$ cat config.mk
export PLATFORM = asap7
export DESIGN_NAME = mdu
export DESIGN_NICKNAME = d
export VERILOG_FILES = /design/src/rtl/mdu.sv
export SDC_FILE = /design/constraint.sdc
export NUM_CORES = 1
export LEC_CHECK = 0
export BUFFER_PORTS_ARGS = -buffer_cell BUFx2_ASAP7_75t_R
export CORE_UTILIZATION = 26
export CORNER = BC
export CTS_BUF_LIST = BUFx4_ASAP7_75t_R BUFx8_ASAP7_75t_R
export DETAILED_ROUTE_END_ITERATION = 10
export PLACE_DENSITY_LB_ADDON = 0.05
export SLEW_MARGIN = 40
export SYNTH_ARGS = -nofsm -noshare
export SYNTH_HDL_FRONTEND = slang
export SYNTH_SLANG_ARGS = --single-unit
$ cat constraint.sdc
# times in ps, capacitances in fF
create_clock -name clk -period 980 [get_ports clk]
set_clock_uncertainty 5 [all_clocks]
set_input_delay 98 -clock clk [delete_from_list [all_inputs] [get_ports clk]]
set_output_delay 98 -clock clk [all_outputs]
set_load 5 [all_outputs]
$ cat src/rtl/mdu.sv
// Iterative MIPS multiply/divide unit holding the architectural HI/LO registers.
// Shift-add multiply and restoring divide, one bit per cycle, with a sign-fix stage.
module mdu #(
    parameter int XLEN = 32,
    parameter int ITER = 32
) (
    input  logic            clk,
    input  logic            rst,
    input  logic            start,
    input  logic [2:0]      op,
    input  logic [XLEN-1:0] in1,
    input  logic [XLEN-1:0] in2,
    input  logic            flush,
    output logic            busy,
    output logic            done,
    output logic [XLEN-1:0] hi,
    output logic [XLEN-1:0] lo
);

    typedef enum logic [1:0] {IDLE, CALC, FIX} state_t;
    localparam int CW = $clog2(ITER + 1);

    state_t              state, state_nx;
    logic [CW-1:0]       cnt;
    logic [2*XLEN-1:0]   acc, acc_nx;
    logic [XLEN-1:0]     opnd, dvd_raw;
    logic                is_div, neg_q, neg_r, dz;

    logic                accept, mt_wr, sgn, a_neg, b_neg, last;
    logic [XLEN-1:0]     a_mag, b_mag;
    logic [XLEN:0]       mul_sum, rem_sh;
    logic [XLEN-1:0]     diff;
    logic                ge;
    logic [2*XLEN-1:0]   prod;
    logic [XLEN-1:0]     quo, rem, res_hi, res_lo;

    // flush in IDLE also swallows a same-cycle start, including MTHI/MTLO
    assign accept = (state == IDLE) && start && !op[2] && !flush;
    assign mt_wr  = (state == IDLE) && start && (op[2:1] == 2'b10) && !flush;
    assign sgn    = !op[0];
    assign a_neg  = sgn && in1[XLEN-1];
    assign b_neg  = sgn && in2[XLEN-1];
    assign a_mag  = a_neg ? -in1 : in1;
    assign b_mag  = b_neg ? -in2 : in2;
    assign last   = (cnt == CW'(ITER - 1));

    // One iteration: multiply adds opnd into the upper half then shifts right;
    // divide shifts left into a 33-bit partial remainder and trial-subtracts.
    always_comb begin
        mul_sum = {1'b0, acc[2*XLEN-1:XLEN]} + {1'b0, opnd};
        rem_sh  = acc[2*XLEN-1:XLEN-1];
        ge      = (rem_sh >= {1'b0, opnd});
        diff    = rem_sh[XLEN-1:0] - opnd;
        if (is_div)
            acc_nx = ge ? {diff, acc[XLEN-2:0], 1'b1}
                        : {rem_sh[XLEN-1:0], acc[XLEN-2:0], 1'b0};
        else
            acc_nx = acc[0] ? {mul_sum, acc[XLEN-1:1]} : {1'b0, acc[2*XLEN-1:1]};
    end

    always_comb begin
        prod = neg_q ? -acc : acc;
        quo  = neg_q ? -acc[XLEN-1:0] : acc[XLEN-1:0];
        rem  = neg_r ? -acc[2*XLEN-1:XLEN] : acc[2*XLEN-1:XLEN];
        if (!is_div) begin
            res_hi = prod[2*XLEN-1:XLEN];
            res_lo = prod[XLEN-1:0];
        end else if (dz) begin
            res_hi = dvd_raw;
            res_lo = '1;
        end else begin
            res_hi = rem;
            res_lo = quo;
        end
    end

    always_ff @(posedge clk) begin
        if (rst) state <= IDLE;
        else     state <= state_nx;
    end

    always_comb begin
        state_nx = state;
        case (state)
            IDLE:    if (accept) state_nx = CALC;
            CALC:    if (flush) state_nx = IDLE;
                     else if (last) state_nx = FIX;
            FIX:     state_nx = IDLE;
            default: state_nx = IDLE;
        endcase
    end

    always_comb begin
        busy = (state != IDLE);
    end

    always_ff @(posedge clk) begin
        if (rst) begin
            hi      <= '0;
            lo      <= '0;
            done    <= 1'b0;
            cnt     <= '0;
            acc     <= '0;
            opnd    <= '0;
            dvd_raw <= '0;
            is_div  <= 1'b0;
            neg_q   <= 1'b0;
            neg_r   <= 1'b0;
            dz      <= 1'b0;
        end else begin
            done <= 1'b0;
            case (state)
                IDLE: begin
                    if (accept) begin
                        // multiply: acc low = multiplier, opnd = multiplicand
                        // divide:   acc low = dividend,   opnd = divisor
                        acc     <= {{XLEN{1'b0}}, op[1] ? a_mag : b_mag};
                        opnd    <= op[1] ? b_mag : a_mag;
                        is_div  <= op[1];
                        neg_q   <= a_neg ^ b_neg;
                        neg_r   <= op[1] && a_neg;
                        dz      <= op[1] && (in2 == '0);
                        dvd_raw <= in1;
                        cnt     <= '0;
                    end else if (mt_wr) begin
                        if (op[0]) lo <= in1;
                        else       hi <= in1;
                    end
                end
                CALC: begin
                    if (!flush) begin
                        acc <= acc_nx;
                        cnt <= cnt + 1'b1;
                    end
                end
                FIX: begin
                    if (!flush) begin
                        hi   <= res_hi;
                        lo   <= res_lo;
                        done <= 1'b1;
                    end
                end
                default: ;
            endcase
        end
    end

endmodule

==> results of run 1 <==
layout make-up:
| type | count | area [um^2] | share of cell area, % |
|---|---|---|---|
| timing repair buffer | 163 | 14.1 | 4.36 |
| multi-input combinational | 2002 | 223 | 69.0 |
| sequential | 205 | 59.8 | 18.5 |
| inverter | 204 | 8.95 | 2.77 |
| clock inverter | 7 | 0.744 | 0.230 |
| clock buffer | 46 | 7.32 | 2.27 |
| tap | 318 | 9.27 | 2.87 |
cells by family after synthesis:
logic type,count (synthesis)
xor gates and xnor gates,275
DFF,205
and+or+nand+nor,829
adders and majority gates,39
buffers and inverters,432
AOI/OAI and AO/OA,859
Yosys cell counts, drive strengths merged:
master  count
BUF       228
AO21      227
XNOR2     220
NAND2     210
DFFHQN    205
INV       204
OA211     200
OA21      159
AND2      157
OR3       114
AND3       93
NOR2       74
OAI21      66
OR2        65
AND4       61
XOR2       55
AO221      45
AO32       37
MAJ        37
AOI211     33
AOI21      29
OR4        19
AO22       16
AND5       14
OR5        13
AO222       7
NAND3       7
OA22        7
OAI22       7
AO211       6
AOI221      6
AOI22       4
OA31        4
AO31        3
FA          2
NOR3        2
OA221       1
OA222       1
OA33        1
state kept, by name (all words and copies together), names as in the netlist, 2 cells and up:
register,cells
state,2
hi,32
lo,32
cnt,6
acc,64
dvd_raw,32
opnd,32
routing by layer:
metal,vias to the layer above,part of all wire (%)
M2,15300,44
M1,9271,-
M7,-,0
M3,1393,47
M5,0,1.8
M4,184,6.6
M6,0,0
cells in the final DEF (no fill, tap or decap), types with 45 or more instances in the layout:
master / count
AO21x1: 227
XNOR2x2: 220
NAND2x1: 209
DFFHQNx1: 203
INVx1: 202
OA211x2: 200
OA21x2: 159
AND2x2: 157
BUFx2: 136
OR3x1: 109
AND3x1: 93
NOR2x1: 73
OAI21x1: 66
OR2x2: 65
AND4x1: 61
XOR2x2: 55
AO221x1: 45
how the worst max path moves through the flow:
stage,start,endpoint,slack (ps),depth (start not counted)
2_1_floorplan,in2[3],opnd[31]$_SDFFE_PP0P_,559,10
3_3_place_gp,op[1],lo[7]$_SDFFE_PP0P_,497,9
4_1_cts,state[0]$_SDFFE_PP0P_,acc[57]$_SDFFE_PP0P_,564,9
3_5_place_dp,op[1],lo[9]$_SDFFE_PP0P_,493,9
5_1_grt,acc[35]$_SDFFE_PP0P_,acc[62]$_SDFFE_PP0P_,538,10
6_report,state[0]$_SDFFE_PP0P_,acc[57]$_SDFFE_PP0P_,548,9
metrics by stage:
stage | util (%) | hold WS, ps | instance area [um^2] | instances | total power [mW]
6_report | 27.4 | 32.0 | 323 | 2945 | 0.990
3_3_place_gp | 26.5 | 31.5 | 312 | 2881 | 0.666
5_1_grt | 27.4 | 33.6 | 323 | 2945 | 1.02
2_1_floorplan | - | 30.6 | 308 | 2639 | 0.607
3_5_place_dp | 26.6 | 31.8 | 313 | 2885 | 0.665
4_1_cts | 27.3 | 29.1 | 321 | 2938 | 0.993
power by group through the flow:
stage | sequential (mW) | clock [mW] | combinational, mW
floorplan | 0.350 | 0 | 0.257
global placement | 0.365 | 0 | 0.300
detailed placement | 0.365 | 0 | 0.299
CTS | 0.356 | 0.337 | 0.300
global route | 0.357 | 0.349 | 0.314
finish | 0.356 | 0.333 | 0.302
==> flow_summary.json, run 1 <==
{
  "area_delta_synth_final_pct": 4.84,
  "setup_viol": 0,
  "rows": 127,
  "hold_buffers": 0,
  "die_y_um": 36.4,
  "wl_m2_mm": 5.53,
  "drt_iter0_markers": 642,
  "slowest_stage": "DFFHQNx1",
  "swShare_pct": 32.2,
  "start_util_pct": 26.2,
  "p_comb_share_pct": 30.5,
  "synth_simple_gate_area_share_pct": 24.5,
  "grt.total_usage_pct": 10.9,
  "cp_slowest_stage_delay_ps": 67,
  "clock_sinks": 205,
  "cp_top_family": "simple AND/OR/NAND/NOR gates",
  "power.net_switching_mw": 0.318,
  "cap_violations": 0,
  "wl_m3_mm": 5.92,
  "holdPathEnd": "cnt[5]$_SDFFE_PP0P_",
  "gr-usage-m3_pct": 21.9,
  "via_count": 26100,
  "reg2reg_slack_ps": 548,
  "synth_seq_cells": 205,
  "cts_tree": "done",
  "grt_pass1_vias": 22100,
  "n_fill_cell": 5610,
  "finalHoldViolCount": 0,
  "avgSynthCellArea_um2": 0.117,
  "synth_cells": 2639,
  "synth_xor_area_share_pct": 14.3,
  "cts_setup_buffers": 0,
  "relSlewSlack_pct": 39.6,
  "r2r-end": "acc[57]$_SDFFE_PP0P_",
  "p_seq_share_pct": 35.9,
  "fin_crit_ps": 432,
  "synth_adder_area_share_pct": 1.71,
  "clk_latency_ps": 68,
  "startpoint_type": "flip-flop",
  "coreArea_um2": 1180,
  "die-area_um2": 1330,
  "antennaDiodeCount": 0,
  "reg2reg_depth": 9,
  "cts_repair_resize_count": 0,
  "worst-path-max-fanout": 52,
  "regToRegStartpoint": "state[0]$_SDFFE_PP0P_",
  "gp_congestion": 0.613,
  "wl_m4_um": 829,
  "ctsHtreeMaxLevel": 1,
  "synth_compound_area_share_pct": 31.8,
  "pwr-share-clk_pct": 33.6,
  "whs_path_depth": 1,
  "path_class": "flip-flop to flip-flop",
  "hp-start": "cnt[5]$_SDFFE_PP0P_",
  "grt.busiest_layer": "M2",
  "synth_comb_area_leader": "compound AO/OA/AOI/OAI gates",
  "maxSlewViolCount": 0,
  "synth.distinct_cells": 42,
  "synthTopCellsByArea": "DFFHQNx1 (19%), XNOR2x2 (11%), OA211x2 (7.6%)",
  "intPower_mw": 0.672,
  "critPathBufInv": 3,
  "portBuffers": 136,
  "nets": 2678,
  "root_buffer": "BUFx8",
  "hpwlAfterDp_mm": 9.61,
  "cp.arrival_ps": 491,
  "power_leakage_nw": 238,
  "rsz0062_at_grt": "no",
  "grt_max_degree": 92,
  "irDropWorstVdd_mv": 0.989,
  "wl_per_cell_um": 4.24,
  "setup_tns_ps": 0,
  "cts_buffer_depth": 3,
  "yosys.area.top_type": "DFFHQNx1",
  "cts_buffers": 29,
  "ys_warn_count": 1,
  "critPathCaptureType": "flip-flop",
  "drc": 0,
  "crit_chain": "AND2x2 > INVx1 > OR4x2 > BUFx3 > BUFx3 > AND3x1 > OR2x2 > OA21x2 > OA21x2",
  "hp-class": "flip-flop to flip-flop",
  "ant_nets": 0,
  "synth_fp_nets": 2712,
  "dieWidth_um": 36.4,
  "drive_gt1_share_pct": 43.9,
  "dr.pass1.iters": 4,
  "power.density_nw_per_um2": 3070,
  "period_share_pct": 44.1,
  "gr-usage-m2_pct": 27.2,
  "grt_use_m4_pct": 2.39,
  "timing.fmax_ghz": 2.31,
  "ios": 137,
  "overflow": 0,
  "synth_top_cell_area_share_pct": 19.4,
  "worstPathRequired_ps": 1039,
  "syn_area_um2": 308,
  "outcome": "complete, no violations",
  "tightest_slew_ps": 193,
  "grt_pass1_wl_mm": 16.8,
  "setup_slack_ps": 548,
  "ys_seq_area_share_pct": 19.4,
  "avgViaCountPerCell": 8.87,
  "dpl_worst_slack_ps": 493,
  "wl_mm": 12.5,
  "clk_pin_slew_ps": 12
}
No activity file was read; power rests on OpenSTA's default activity.
==> inputs of run 2 (changes only) <==
==> constraint.sdc (replaced) <==
# times in ps, capacitances in fF
create_clock -name clk -period 440 [get_ports clk]
set_clock_uncertainty 5 [all_clocks]
set_input_delay 44 -clock clk [delete_from_list [all_inputs] [get_ports clk]]
set_output_delay 44 -clock clk [all_outputs]
set_load 5 [all_outputs]
==> flow_summary.json, run 2 (synthesis results as in run 1) <==
{
  "outcome": "complete, no violations",
  "critPathBufInv": 0,
  "avgViaCountPerCell": 8.79,
  "area_delta_synth_final_pct": 7.66,
  "root_buffer": "BUFx8",
  "die-area_um2": 1330,
  "grt_pass1_wl_mm": 17.2,
  "clk_pin_slew_ps": 12,
  "crit_chain": "AND5x1 > AND5x1 > AND4x1 > AND3x1 > AND2x2 > AO21x1 > XNOR2x2 > AO21x1 > AO221x1 > NOR2x1",
  "critPathCaptureType": "flip-flop",
  "rows": 127,
  "startpoint_type": "flip-flop",
  "setup_viol": 0,
  "hp-class": "input port to flip-flop",
  "cts_tree": "done",
  "cp.arrival_ps": 414,
  "tightest_slew_ps": 191,
  "postPlaceCellArea_um2": 322,
  "start_util_pct": 26.2,
  "slowest_stage": "AND5x1",
  "largest_reg_flops": 64,
  "overflow": 0,
  "final_cell_mix": "AO21x1 (227), XNOR2x2 (220), NAND2x1 (210)",
  "clock_sinks": 205,
  "drc": 0,
  "dr.pass1.iters": 5,
  "timing.fmax_ghz": 2.75,
  "hold_buffers": 19,
  "cts_buffer_depth": 3,
  "cp_slowest_stage_delay_ps": 54,
  "rsz0062_at_grt": "no",
  "maxSlewViolCount": 0,
  "portBuffers": 136,
  "relSlewSlack_pct": 40.3,
  "wl_mm": 12.7,
  "wl_m3_mm": 6.02,
  "wl_m4_um": 812,
  "via_count": 26900,
  "cts_repair_resize_count": 0,
  "totalPowerFinal_mw": 2.20,
  "finalHoldViolCount": 0,
  "drive_gt1_share_pct": 46.1,
  "worst-path-max-fanout": 8,
  "grt_max_degree": 96,
  "fin_crit_ps": 364,
  "worstPathRequired_ps": 490,
  "cap_violations": 0,
  "nets": 2794,
  "cts_setup_buffers": 0,
  "ios": 137,
  "power_leakage_nw": 250,
  "top_register": "acc",
  "irDropWorstVdd_mv": 2.01,
  "path_class": "flip-flop to flip-flop",
  "fin_area_um2": 332,
  "antennaDiodeCount": 0,
  "wl_m2_mm": 5.70,
  "grt.total_usage_pct": 11.1,
  "startpoint": "acc[3]$_SDFFE_PP0P_",
  "coreArea_um2": 1180,
  "ant_nets": 0,
  "ctsHtreeMaxLevel": 1,
  "hp-start": "in1[30]",
  "hpwlAfterDp_mm": 10.1,
  "cp_top_family": "simple AND/OR/NAND/NOR gates",
  "period_share_pct": 82.7,
  "setup_tns_ps": 0,
  "clk_latency_ps": 70,
  "dieWidth_um": 36.4,
  "die_y_um": 36.4,
  "drt_iter0_markers": 582,
  "gp_congestion": 0.596,
  "wl_per_cell_um": 4.16,
  "power.density_nw_per_um2": 6630,
  "final_common_cell": "AO21x1",
  "regToRegStartpoint": "acc[3]$_SDFFE_PP0P_",
  "grt_pass1_vias": 22800,
  "cts_buffers": 30
}
run 2: cell count changes in the layout (fill, tap and decap cells not counted), moves of 2 or more:
cell and change:
INVx2 +5, INVx3 -2, BUFx3 +92, BUFx16f -3, BUFx6f +7, BUFx4 -6
BUFx2 +20
run 2: power by group:
group          internal [mW]  switching, mW
logic                  0.338          0.364
registers              0.740         0.0349
clock network          0.408          0.312
run 2: layout make-up:
type	instances	area (um^2)
clock inverters	10	0.656
inverters	204	8.95
multi-input cells	2002	223
well taps	318	9.27
fillers	5616	846
repair buffers	278	23.4
clock buffers	41	6.88
flip-flops and latches	205	59.8
run 2: worst register-to-register path, delay by kind of cell, from the launching register on:
family	cells	stage delay (ps)
AOI/OAI and AO/OA	3	52
xor gates and xnor gates	1	25
DFF	1	53
and+or+nand+nor	6	215
run 2: metal layers:
layer	vias to the layer above	part of all wire, %	GRT usage, %
M3	1361	47	22.2
M2	15900	45	28.1
M1	9500	-	-
M6	0	0	0
M5	0	1.5	1.13
M7	-	0	0
M4	153	6.4	2.47
run 2: per-stage QoR:
| step | utilization [%] | cells | hold WS [ps] | setup WS, ps |
|---|---|---|---|---|
| after floorplan | - | 2639 | 30.6 | 73.2 |
| after global placement | 27.3 | 2985 | 31.5 | 51.5 |
| after detailed placement | 27.3 | 2985 | 31.9 | 49.0 |
| after CTS | 28.1 | 3055 | 0.0301 | 78.7 |
| after global routing | 28.2 | 3058 | 1.42 | 67.0 |
| final | 28.2 | 3058 | 6.38 | 76.0 |
run 2: final timing paths:
| check | end | slack, ps | depth (start not counted) |
|---|---|---|---|
| max | hi[21]$_SDFFE_PP0P_ | 76 | 10 |
| min | dvd_raw[30]$_SDFFE_PP0P_ | 6 | 2 |
| max reg2reg | hi[21]$_SDFFE_PP0P_ | 76 | 10 |
| min reg2reg | cnt[5]$_SDFFE_PP0P_ | 32 | 1 |
==> inputs of run 3 (changes only) <==
==> constraint.sdc (replaced) <==
# times in ps, capacitances in fF
create_clock -name clk -period 351 [get_ports clk]
set_clock_uncertainty 5 [all_clocks]
set_input_delay 35.1 -clock clk [delete_from_list [all_inputs] [get_ports clk]]
set_output_delay 35.1 -clock clk [all_outputs]
set_load 5 [all_outputs]
==> flow_summary.json, run 3 (synthesis results as in run 1) <==
{
  "n_fill_cell": 5761,
  "maxSlewViolCount": 0,
  "gr-usage-m2_pct": 28.4,
  "rows": 127,
  "reg2reg_slack_ps": 10,
  "grt.total_usage_pct": 11.2,
  "top_register": "acc",
  "critPathCaptureType": "flip-flop",
  "fin_area_um2": 343,
  "gp_congestion": 0.595,
  "hp-class": "input port to flip-flop",
  "regToRegStartpoint": "acc[42]$_SDFFE_PP0P_",
  "outcome": "complete, no violations",
  "area_delta_synth_final_pct": 11.5,
  "grt_use_m4_pct": 1.96,
  "irDropWorstVdd_mv": 2.31,
  "grt.busiest_layer": "M2",
  "antennaDiodeCount": 0,
  "clock_sinks": 205,
  "dr.pass1.iters": 5,
  "multi_input_area_um2": 223,
  "grt_pass1_vias": 23400,
  "startpoint_type": "flip-flop",
  "worst-path-max-fanout": 20,
  "power_leakage_nw": 265,
  "die_y_um": 36.4,
  "start_util_pct": 26.2,
  "final_common_cell": "AO21x1",
  "reg2reg_depth": 12,
  "period_share_pct": 97.1,
  "gr-usage-m3_pct": 22.8,
  "cts_buffers": 30,
  "path_class": "flip-flop to flip-flop",
  "via_count": 27400,
  "power.density_nw_per_um2": 8270,
  "holdWs_ps": 8.80,
  "fin_util_pct": 29.2,
  "instances_no_fill": 3188,
  "root_buffer": "BUFx8",
  "wl_per_cell_um": 4.03,
  "fin_crit_ps": 341,
  "cp.arrival_ps": 401,
  "ctsHtreeMaxLevel": 1,
  "totalPowerFinal_mw": 2.84,
  "holdPathEnd": "dvd_raw[29]$_SDFFE_PP0P_",
  "cap_violations": 0,
  "grt_pass1_wl_mm": 17.3,
  "clk_pin_slew_ps": 12,
  "tightest_slew_ps": 154,
  "postPlaceCellArea_um2": 332,
  "portBuffers": 136,
  "whs_path_depth": 3,
  "drive_gt1_share_pct": 48.6,
  "die-area_um2": 1330,
  "nets": 2921,
  "dieWidth_um": 36.4,
  "ios": 137,
  "worstPathRequired_ps": 411,
  "grt_max_degree": 96,
  "coreArea_um2": 1180,
  "cts_tree": "done",
  "wl_mm": 12.9,
  "drc": 0,
  "r2r-end": "acc[33]$_SDFFE_PP0P_",
  "relSlewSlack_pct": 52.0,
  "overflow": 0,
  "finalHoldViolCount": 0,
  "final_cell_mix": "AO21x1 (227), XNOR2x2 (220), NAND2x1 (210)",
  "rsz0062_at_grt": "no",
  "final-seq-area_um2": 59.8,
  "cts_buffer_depth": 3,
  "largest_reg_flops": 64,
  "timing.fmax_ghz": 2.93,
  "avgViaCountPerCell": 8.61,
  "hp-start": "in1[29]",
  "dp.cells": 3093,
  "clk_latency_ps": 70,
  "hpwlAfterDp_mm": 10.3,
  "setup_viol": 0,
  "ant_nets": 0,
  "drt_iter0_markers": 631
}
-- run 3: cell types whose count changed in the layout (fill, tap and decap cells not counted), moves of 3 or more --
cell    previous run  this run
BUFx2            156       176
BUFx3            105       200
BUFx6f            15        28
INVx2              8         5
INVx4              1         4
-- run 3: cell type report --
cell class,instances,share of cell area (%)
repair buffers,405,10.1
clock buffers,43,2.08
inverters,204,2.61
multi-input cells,2002,64.8
clock inverters,11,0.246
well taps,318,2.70
flip-flops and latches,205,17.4
-- run 3: worst max-delay path, stage by stage (launching register included) --
cell and delay, ps:
DFFHQNx1 55, XNOR2x2 30, AND2x2 18, AO32x1 26, AO221x1 24, AOI221x1 18, NOR2x1 19, BUFx3 17
NOR2x1 12, BUFx3 28, AND2x2 26, OR3x1 19, AO32x1 23
-- run 3: stage by stage --
| stage | worst slack, ps | TNS, ps |
|---|---|---|
| after CTS | 8.61 | 0 |
| after detailed placement | -13.9 | -37.3 |
| final | 10.3 | 0 |
| after global routing | 2.96 | 0 |
| after global placement | -13.3 | -32.5 |
| after floorplan | 2.28 | 0 |
-- run 3: repair_timing --
item | CTS | global route
setup buffers | 0 | 0
hold buffers | 40 | 0
hold endpoints to repair | 36 | 0
gates resized for setup | 0 | 2
endpoints found under the setup margin | 0 | 2
-- run 3: worst max-delay path by stage --
stage / from / to / slack, ps / cells after the start
3_5_place_dp: in2[11] / opnd[31]$_SDFFE_PP0P_ / -14 / 11
3_3_place_gp: in2[11] / opnd[31]$_SDFFE_PP0P_ / -13 / 11
5_1_grt: acc[42]$_SDFFE_PP0P_ / acc[33]$_SDFFE_PP0P_ / 3 / 12
2_1_floorplan: acc[44]$_SDFFE_PP0P_ / acc[53]$_SDFFE_PP0P_ / 2 / 13
6_report: acc[42]$_SDFFE_PP0P_ / acc[33]$_SDFFE_PP0P_ / 10 / 12
4_1_cts: opnd[1]$_SDFFE_PP0P_ / acc[61]$_SDFFE_PP0P_ / 9 / 11
-- run 3: routing by layer --
layer,vias to the layer above,wire [um]
M5,0,193
M2,16200,5760
M7,-,0
M1,9757,-
M3,1343,6120
M4,159,785
M6,0,0
-- run 3: report_power, final --
| group | total (mW) | switching, mW | internal, mW |
|---|---|---|---|
| clock network | 0.950 | 0.415 | 0.535 |
| logic | 0.929 | 0.476 | 0.453 |
| registers | 0.962 | 0.0340 | 0.927 |
| total | 2.84 | 0.924 | 1.92 |
